===== src/rtl/mux_arb_n_to_1_pkg.sv =====
// Shared constants and helpers for the M-to-1 arbitrated output mux.
package mux_arb_n_to_1_pkg;

  localparam logic MODE_SEL = 1'b0;
  localparam logic MODE_RR  = 1'b1;

  // Ceiling log2 for callers sizing SEL_W from M
  function automatic int unsigned clog2(input int unsigned v);
    int unsigned r;
    r = 0;
    for (int unsigned p = 1; p < v; p = p << 1) r++;
    return r;
  endfunction

endpackage


===== src/rtl/mux_arb_n_to_1_rr_arbiter.sv =====
// Combinational round-robin arbiter: first request after last_grant, modulo M.
module rr_arbiter #(
  parameter int unsigned M     = 8,
  parameter int unsigned SEL_W = 3
) (
  input  logic [M-1:0]     req,
  input  logic [SEL_W-1:0] last_grant,
  output logic [SEL_W-1:0] grant,
  output logic             grant_valid
);

  int unsigned sh;
  int unsigned off;
  logic [M-1:0] rot;

  // Rotate so the channel after last_grant sits at bit 0, then take the lowest set bit
  always_comb begin
    sh          = (32'(last_grant) + 32'd1) % M;
    rot         = M'({req, req} >> sh);
    off         = 0;
    grant_valid = 1'b0;
    for (int k = 0; k < int'(M); k++) begin
      if (!grant_valid && rot[k]) begin
        grant_valid = 1'b1;
        off         = 32'(k);
      end
    end
    grant = SEL_W'((sh + off) % M);
  end

endmodule


===== src/rtl/mux_arb_n_to_1.sv =====
// M-input registered output mux with valid/ready handshake, explicit or round-robin select.
module mux_arb_n_to_1
  import mux_arb_n_to_1_pkg::*;
#(
  parameter int unsigned N     = 32,
  parameter int unsigned M     = 8,
  parameter int unsigned SEL_W = 3
) (
  input  logic             clk,
  input  logic             rstb,
  input  logic             mode,
  input  logic [SEL_W-1:0] selector,
  input  logic [M*N-1:0]   in_data,
  input  logic [M-1:0]     in_valid,
  output logic [M-1:0]     in_ready,
  output logic [N-1:0]     out_data,
  output logic             out_valid,
  input  logic             out_ready,
  output logic [SEL_W-1:0] out_chan
);

  logic [SEL_W-1:0] last_grant;
  logic [SEL_W-1:0] rr_g_c;
  logic             rr_gv_c;
  logic             sel_gv_c;
  logic [SEL_W-1:0] g_c;
  logic             gv_c;
  logic             load_c;
  logic [N-1:0]     g_data_c;

  rr_arbiter #(.M(M), .SEL_W(SEL_W)) u_rr (
    .req         (in_valid),
    .last_grant  (last_grant),
    .grant       (rr_g_c),
    .grant_valid (rr_gv_c)
  );

  // Explicit select: selectors at or beyond M match no channel and so never grant
  always_comb begin
    sel_gv_c = 1'b0;
    for (int k = 0; k < int'(M); k++) begin
      if (selector == SEL_W'(k) && in_valid[k]) sel_gv_c = 1'b1;
    end
  end

  // Grant steering, accept strobes and selected data
  always_comb begin
    g_c      = (mode == MODE_RR) ? rr_g_c : selector;
    gv_c     = (mode == MODE_RR) ? rr_gv_c : sel_gv_c;
    load_c   = !out_valid || out_ready;
    in_ready = '0;
    g_data_c = '0;
    for (int k = 0; k < int'(M); k++) begin
      if (g_c == SEL_W'(k)) begin
        g_data_c    = in_data[k*N +: N];
        in_ready[k] = rstb && load_c && gv_c;
      end
    end
  end

  always_ff @(posedge clk or negedge rstb) begin
    if (!rstb) begin
      out_valid  <= 1'b0;
      out_data   <= '0;
      out_chan   <= '0;
      last_grant <= SEL_W'(M - 1);
    end else if (load_c) begin
      out_valid <= gv_c;
      if (gv_c) begin
        out_data <= g_data_c;
        out_chan <= g_c;
        if (mode == MODE_RR) last_grant <= g_c;
      end
    end
  end

endmodule


===== config.mk =====
export PLATFORM = asap7
export DESIGN_NAME = mux_arb_n_to_1
export DESIGN_NICKNAME = d
export VERILOG_FILES = /design/src/rtl/mux_arb_n_to_1_pkg.sv /design/src/rtl/mux_arb_n_to_1_rr_arbiter.sv /design/src/rtl/mux_arb_n_to_1.sv
export SDC_FILE = /design/constraint.sdc
export NUM_CORES = 1
export LEC_CHECK = 0
export CAP_MARGIN = 15
export CORE_MARGIN = 1
export CORE_UTILIZATION = 45
export CORNER = BC
export DETAILED_ROUTE_END_ITERATION = 16
export DONT_BUFFER_PORTS = 1
export PLACE_DENSITY = 0.71
export SYNTH_ARGS = -nofsm -noshare
export SYNTH_HDL_FRONTEND = slang
export SYNTH_SLANG_ARGS = --single-unit
export TNS_END_PERCENT = 50

===== constraint.sdc =====
# times in ps, capacitances in fF
create_clock -name clk -period 910 [get_ports clk]
set_input_delay 273 -clock clk [delete_from_list [all_inputs] [get_ports clk]]
set_output_delay 273 -clock clk [all_outputs]
set_load 2 [all_outputs]

==> results.cfg, run 1 <==
[clock_tree]
post-cts-setup-buffers = 0
cts_hold_buf = 0
cts-buffers-inserted = 5
cts_resized = 0
cts-root-buf = BUFx4
clkTransAtPathRegs_ps = 17
cts_max_level = 2
clock_latency_ps = 43
cts_buffer_depth = 2
cts_sinks = 39
cts_tree = done

[floorplan]
ios = 315
die_h_um = 14.7
die_area_um2 = 215
placementRows = 46
coreArea_um2 = 156
dieWidth_um = 14.7
start_util_pct = 46.1

[timing]
timing.final.crit_share_pct = 98.1
slew_viol_final = 0
rsz0062_at_grt = no
min_period_ps = 893
tightest_slew_ps = 201
max_freq_mhz = 1120
finalHoldViolCount = 0
skew_ps = 3.16
finalSetupTns_ps = 0
relSlewSlack_pct = 37.2
setup_viol = 0

[logic_synthesis]
synth.yosys.warnings = 1
synth_flop_cell = DFFASRHQNx1
yosysSeqAreaShare_pct = 20.5
netlist_top_cells_area = DFFASRHQNx1 21%, AO221x1 8.1%, AND2x2 7.5%
ys_types = 37
synth_top_area_cell = DFFASRHQNx1
async_reset_ff_share_pct = 100
netlist_area_um2 = 72.0
syn_inst = 591
syn_area_per_cell_um2 = 0.122
netlist.area_leader.share_pct = 20.5
ys_seq_elements = 39

[critical_path]
crit_arrival_ps = 620
slowest_delay_ps = 42
crit_path_end_kind = output port
path_cells = OR2x2 -> OA211x2 -> OR5x1 -> NAND2x1 -> OAI21x1 -> AO21x1 -> AOI21x1 -> FAx1 -> XNOR2x2 -> OR4x1 -> NAND3x1 -> AND2x4 -> AND2x2 -> AND3x1
slowest_stage = OR5x1
critPathTopFamily = simple AND/OR/NAND/NOR gates
worst_setup_path_start_kind = input pin
cp_max_fo = 8
crit_buf_inv = 0
worstPathRequired_ps = 637
criticalPathCategory = input pin to output port

[cells_and_area]
nFillCells = 786
drive_gt1_share_pct = 35.1
synthToLayoutAreaGrowth_pct = 3.24
nets = 872
diodes = 0

[placement]
io_buffers = 0
dp_hpwl_um = 1990
gp_congestion = 0.641

[drt]
wl_per_cell_um = 3.67
antenna_left = 0
via_per_inst = 9.70
drc = 0
route.vias.total = 6720
wirelength_um = 2540
drt_iter0_markers = 248
firstDrtPassIters = 4

[grt]
grt_max_degree = 62
grt_overflow = 0
grt_pass1_wl_um = 3550
grt_pass1_vias = 6188
track_usage_pct = 13.5

[outcome]
status = finished, final reports clean

[run]
max_cap_violations = 0

[worst_hold_path]
hold_class = flop to flop
cells in the mapped netlist, drive strengths merged, types with 10 or more instances:
library cell	count
AND2	65
AND3	62
AO21	32
AO22	19
AO221	40
AO32	23
BUF	52
DFFASRHQN	39
INV	49
NAND2	39
NOR2	10
OA21	25
OA211	27
OA31	23
OR2	18
logic make-up after synthesis:
kind of cell / after synthesis / synth area share, %
other: 1 / 0.0607
AOI/OAI and AO/OA: 222 / 41.3
buffers and inverters: 101 / 8.74
adders and majority gates: 1 / 0.283
xor gates and xnor gates: 5 / 1.11
DFF: 39 / 20.5
and+or+nand+nor: 222 / 28.0
cell usage in the layout (no fill, tap or decap), types with 7 or more instances in the layout:
master / instances
AND3x1: 62
AO21x1: 32
OA21x2: 25
OR4x1: 9
OR3x1: 7
OA22x2: 8
NAND2x1: 39
OR2x2: 18
OR5x1: 9
INVx1: 48
BUFx3: 16
AO22x1: 18
AO32x1: 23
OA211x2: 27
DFFASRHQNx1: 39
AND2x2: 62
OA31x2: 23
AO222x2: 9
AO221x1: 40
TIEHIx1: 39
NOR2x1: 10
sequential cells by signal, indices dropped and copies added (netlist names):
register / flops
last_grant: 3
out_chan: 3
out_data: 32
out_valid: 1
layout make-up:
cell class / count / area (um2) / share of cell area [%]
Tap cell: 92 / 2.68 / 3.61
Tie cell: 39 / 1.71 / 2.29
Sequential cell: 39 / 14.8 / 19.9
Inverter: 49 / 2.16 / 2.90
Clock inverter: 2 / 0.146 / 0.196
Timing Repair Buffer: 16 / 1.40 / 1.88
Clock buffer: 6 / 0.583 / 0.784
Multi-Input combinational cell: 450 / 50.9 / 68.5
routing by layer:
layer  GRT usage [%]  wire length, um
M7                 0                0
M6                 0                0
M5              7.53              286
M4              8.02              514
M3              24.8             1040
M2              26.4              697
per-stage QoR:
stage / util (%) / instance area, um2 / setup slack, ps / hold slack [ps] / std cells
finish: 47.6 / 74.4 / 17.2 / 42.6 / 693
global placement: 47.1 / 73.6 / 27.8 / 41.9 / 685
detailed placement: 47.1 / 73.6 / 22.4 / 42.6 / 685
floorplan: - / 73.7 / 23.7 / 40.5 / 629
global route: 47.6 / 74.4 / 9.26 / 43.9 / 693
CTS: 47.6 / 74.4 / 22.3 / 42.9 / 693
worst paths after layout:
check	start	endpoint	slack, ps	cells past startpoint
setup / recovery	in_valid[1]	in_ready[3]	17	14
hold / removal	out_valid	out_valid	43	1
setup reg to reg	last_grant[0]	out_data[18]	351	16
hold reg to reg	out_valid	out_valid	43	1
max in group asynchronous	rstb	last_grant[0]	663	0
min in group asynchronous	rstb	out_chan[0]	209	0
Power of run 1 is left out: the tool's default activity adds up to more than one toggle a clock period on the data nets, which glitch-free logic cannot reach.
==> run 2: changes to the inputs <==
Settings changed: CTS_BUF_LIST set to BUFx2_ASAP7_75t_R.
==> run 2 against run 1 <==
Cell count stayed put. Design area is 0.20% lower. Clock-buffer cell count stayed put. Critical path type unchanged. Largest cell class unchanged.
==> results.cfg, run 2 (synthesis gave the netlist of run 1 again) <==
[drt]
drt_iter0_markers = 260
wirelength_um = 2540
route.vias.total = 6715
drc = 0
antenna_left = 0
firstDrtPassIters = 4
via_per_inst = 9.69
wl_per_cell_um = 3.67

[cells_and_area]
top_regs = out_data: 32 flops, last_grant: 3 flops, out_chan: 3 flops
largest-register = out_data
drive_gt1_share_pct = 35.1
diodes = 0
final_util_pct = 47.5
final_cell_mix = 62 x AND2x2, 62 x AND3x1, 48 x INVx1
multi_input_area_um2 = 50.9
nFillCells = 787
nets = 872
ff_latch_area_um2 = 14.8
synthToLayoutAreaGrowth_pct = 3.04
largest_register_ffs = 32

[clock_tree]
clkTransAtPathRegs_ps = 26
cts_sinks = 39
cts_hold_buf = 0
cts_max_level = 2
cts-root-buf = BUFx2
cts_tree = done
cts-buffers-inserted = 5
clock_latency_ps = 41
cts_buffer_depth = 2
post-cts-setup-buffers = 0
cts_resized = 0

[floorplan]
die_area_um2 = 215
ios = 315
coreArea_um2 = 156
start_util_pct = 46.1
placementRows = 46
die_h_um = 14.7
dieWidth_um = 14.7

[critical_path]
crit_arrival_ps = 620
cp_max_fo = 8
r2r_cells = 16
criticalPathCategory = input pin to output port
slowest_stage = OR5x1
worst_setup_path_start_kind = input pin
crit_path_end_kind = output port
worstPathRequired_ps = 637
path_cells = OR2x2 -> OA211x2 -> OR5x1 -> NAND2x1 -> OAI21x1 -> AO21x1 -> AOI21x1 -> FAx1 -> XNOR2x2 -> OR4x1 -> NAND3x1 -> AND2x4 -> AND2x2 -> AND3x1
slowest_delay_ps = 42

[timing]
tightest_slew_ps = 200
min_period_ps = 893
slew_viol_final = 0
relSlewSlack_pct = 37.4
finalHoldViolCount = 0
setup_viol = 0
rsz0062_at_grt = no
finalSetupTns_ps = 0
skew_ps = 4.58
timing.final.crit_share_pct = 98.1
max_freq_mhz = 1120

[worst_hold_path]
min_path_cells = 1
hold_class = flop to flop

[grt]
grt_overflow = 0
grt_pass1_wl_um = 3550
grt_max_degree = 62
track_usage_pct = 13.5
grt_pass1_vias = 6188

[run]
max_cap_violations = 0

[placement]
gp_congestion = 0.641
io_buffers = 0
dp_hpwl_um = 1990

[outcome]
status = finished, final reports clean
run 2: cell types whose count changed in the layout (fill, tap and decap cells not counted):
cell,delta
BUFx4,-5
BUFx2,+5
run 2: cell type report:
class | count | area share (%)
Multi-Input combinational cell | 450 | 68.6
Sequential cell | 39 | 19.9
Tap cell | 92 | 3.61
Inverter | 49 | 2.91
Tie cell | 39 | 2.30
Timing Repair Buffer | 16 | 1.89
Clock buffer | 6 | 0.589
Clock inverter | 2 | 0.196
run 2: per-layer routing:
metal	up-vias	track usage (%)	wire length, um
M7	-	0	0
M6	0	0	0
M5	0	7.53	284
M4	245	8.02	517
M3	889	24.8	1050
M2	3353	26.4	690
M1	2228	-	-
run 2: metrics by stage:
step	std cells	setup slack [ps]	cell area [um2]	hold slack (ps)
CTS	693	22.3	74.2	43.1
floorplan	629	23.7	73.7	40.5
detailed placement	685	22.4	73.6	42.6
global route	693	9.26	74.2	44.2
global placement	685	27.8	73.6	41.9
finish	693	17.2	74.2	42.8
run 2: final timing paths:
kind / from / end / slack [ps]
setup / recovery: in_valid[1] / in_ready[3] / 17
hold / removal: out_valid / out_valid / 43
setup reg to reg: last_grant[0] / out_data[18] / 349
hold reg to reg: out_valid / out_valid / 43
max in group asynchronous: rstb / last_grant[0] / 662
min in group asynchronous: rstb / out_chan[0] / 210
run 2: critical path, delay by kind of cell:
family	cells	cell delay, ps
xor gates and xnor gates	1	29
adders and majority gates	1	26
AOI/OAI and AO/OA	4	78
and+or+nand+nor	8	209
Power of run 2 is left out for the same reason.
==> run 3: changes to the inputs <==
Settings changed: CAP_MARGIN 15 to 20, CORE_UTILIZATION 45 to 35, CTS_BUF_LIST BUFx2_ASAP7_75t_R to BUFx4_ASAP7_75t_R BUFx8_ASAP7_75t_R, PLACE_DENSITY 0.71 to 0.6.
==> run 3 against run 2 <==
Worst hold slack lost 0.36 ps. Routed wire length grew 2.1%. Global-route usage shrank 2.5 points. First-iteration DRC count shrank 11%. Critical endpoint is now in_ready[0]. Highest routed layer unchanged.
==> results.cfg, run 3 (synthesis gave the netlist of run 1 again) <==
[clock_tree]
cts-buffers-inserted = 5
clock_latency_ps = 43
cts_hold_buf = 0
cts_max_level = 2
cts_buffer_depth = 2
cts_resized = 0
clkTransAtPathRegs_ps = 18
cts-root-buf = BUFx4
cts_tree = done
post-cts-setup-buffers = 0
cts_sinks = 39

[cells_and_area]
drive_gt1_share_pct = 35.2
final_cell_mix = 62 x AND2x2, 62 x AND3x1, 48 x INVx1
largest_register_ffs = 32
diodes = 0
final_area_um2 = 74.8
nFillCells = 1000
ff_latch_area_um2 = 14.8
nets = 873
synthToLayoutAreaGrowth_pct = 3.89
top_regs = out_data: 32 flops, last_grant: 3 flops, out_chan: 3 flops
multi_input_area_um2 = 50.9
largest-register = out_data

[timing]
setup_viol = 0
timing.final.crit_share_pct = 98.6
tightest_slew_ps = 211
relSlewSlack_pct = 34.2
finalSetupTns_ps = 0
holdWs_ps = 42.4
max_freq_mhz = 1110
finalHoldViolCount = 0
slew_viol_final = 0
skew_ps = 2.17
fin_ws_ps = 12.9
min_period_ps = 897
rsz0062_at_grt = no

[critical_path]
cp_max_fo = 8
worst_setup_path_start_kind = input pin
crit_arrival_ps = 624
criticalPathCategory = input pin to output port
worstPathRequired_ps = 637
crit_path_end_kind = output port

[drt]
wl_per_cell_um = 3.68
drt_iter0_markers = 232
wirelength_m2_um = 792
drc = 0
via_per_inst = 9.33
firstDrtPassIters = 4
m3_length_um = 1120
route.m4.wl_um = 435
route.vias.total = 6589
antenna_left = 0
wirelength_um = 2600

[placement]
gp_congestion = 0.578
place_area_um2 = 74.1
dp_hpwl_um = 2040
pre_cts_ws_ps = 12.6
io_buffers = 0

[grt]
grt_overflow = 0
track_usage_pct = 11.0
grt_max_degree = 62
grt_pass1_wl_um = 3620
grt_pass1_vias = 6091

[run]
max_cap_violations = 0

[floorplan]
dieWidth_um = 16.3
die_h_um = 16.3
coreArea_um2 = 201
ios = 315
start_util_pct = 35.8
placementRows = 52
die_area_um2 = 267

[worst_hold_path]
hold_class = flop to flop

[outcome]
status = finished, final reports clean
==> run 3: worst max-delay path, stage by stage <==
cell and delay (ps):
OR2x2 17, OA211x2 30, OR5x1 41, NAND2x1 20, OAI21x1 14, AO21x1 22
AOI21x1 13, FAx1 23, XNOR2x2 28, OR4x1 36, NAND3x1 23, AND2x2 26
AND2x2 28, AND3x1 25
==> run 3: routing by layer <==
| metal | vias to the layer above | share of wire (%) | track usage (%) |
|---|---|---|---|
| M1 | 2230 | - | - |
| M2 | 3461 | 31 | 22.9 |
| M3 | 706 | 43 | 20.5 |
| M4 | 192 | 17 | 5.17 |
| M5 | 0 | 9.6 | 5.84 |
| M6 | 0 | 0 | 0 |
| M7 | - | 0 | 0 |
==> run 3: final cells by class <==
type / instances / area share [%]
Sequential cell: 39 / 19.8
Multi-Input combinational cell: 450 / 68.0
Clock inverter: 2 / 0.195
Tap cell: 104 / 4.05
Timing Repair Buffer: 17 / 1.99
Clock buffer: 6 / 0.818
Tie cell: 39 / 2.28
Inverter: 49 / 2.88
==> run 3: final timing paths <==
| path | slack, ps | end | cells past startpoint | start |
|---|---|---|---|---|
| worst max-delay path | 13 | in_ready[0] | 14 | in_valid[1] |
| worst min-delay path | 42 | out_valid | 1 | out_valid |
| worst max register to register | 351 | out_data[18] | 16 | last_grant[0] |
| worst min register to register | 42 | out_valid | 1 | out_valid |
| max in group asynchronous | 669 | last_grant[1] | 0 | rstb |
| min in group asynchronous | 210 | out_data[3] | 0 | rstb |
==> run 3: stage by stage <==
step,utilization (%),instances
6_report,37.2,706
3_5_place_dp,36.9,698
5_1_grt,37.2,706
2_1_floorplan,-,629
3_3_place_gp,36.9,698
4_1_cts,37.2,706
Power of run 3 is left out for the same reason.
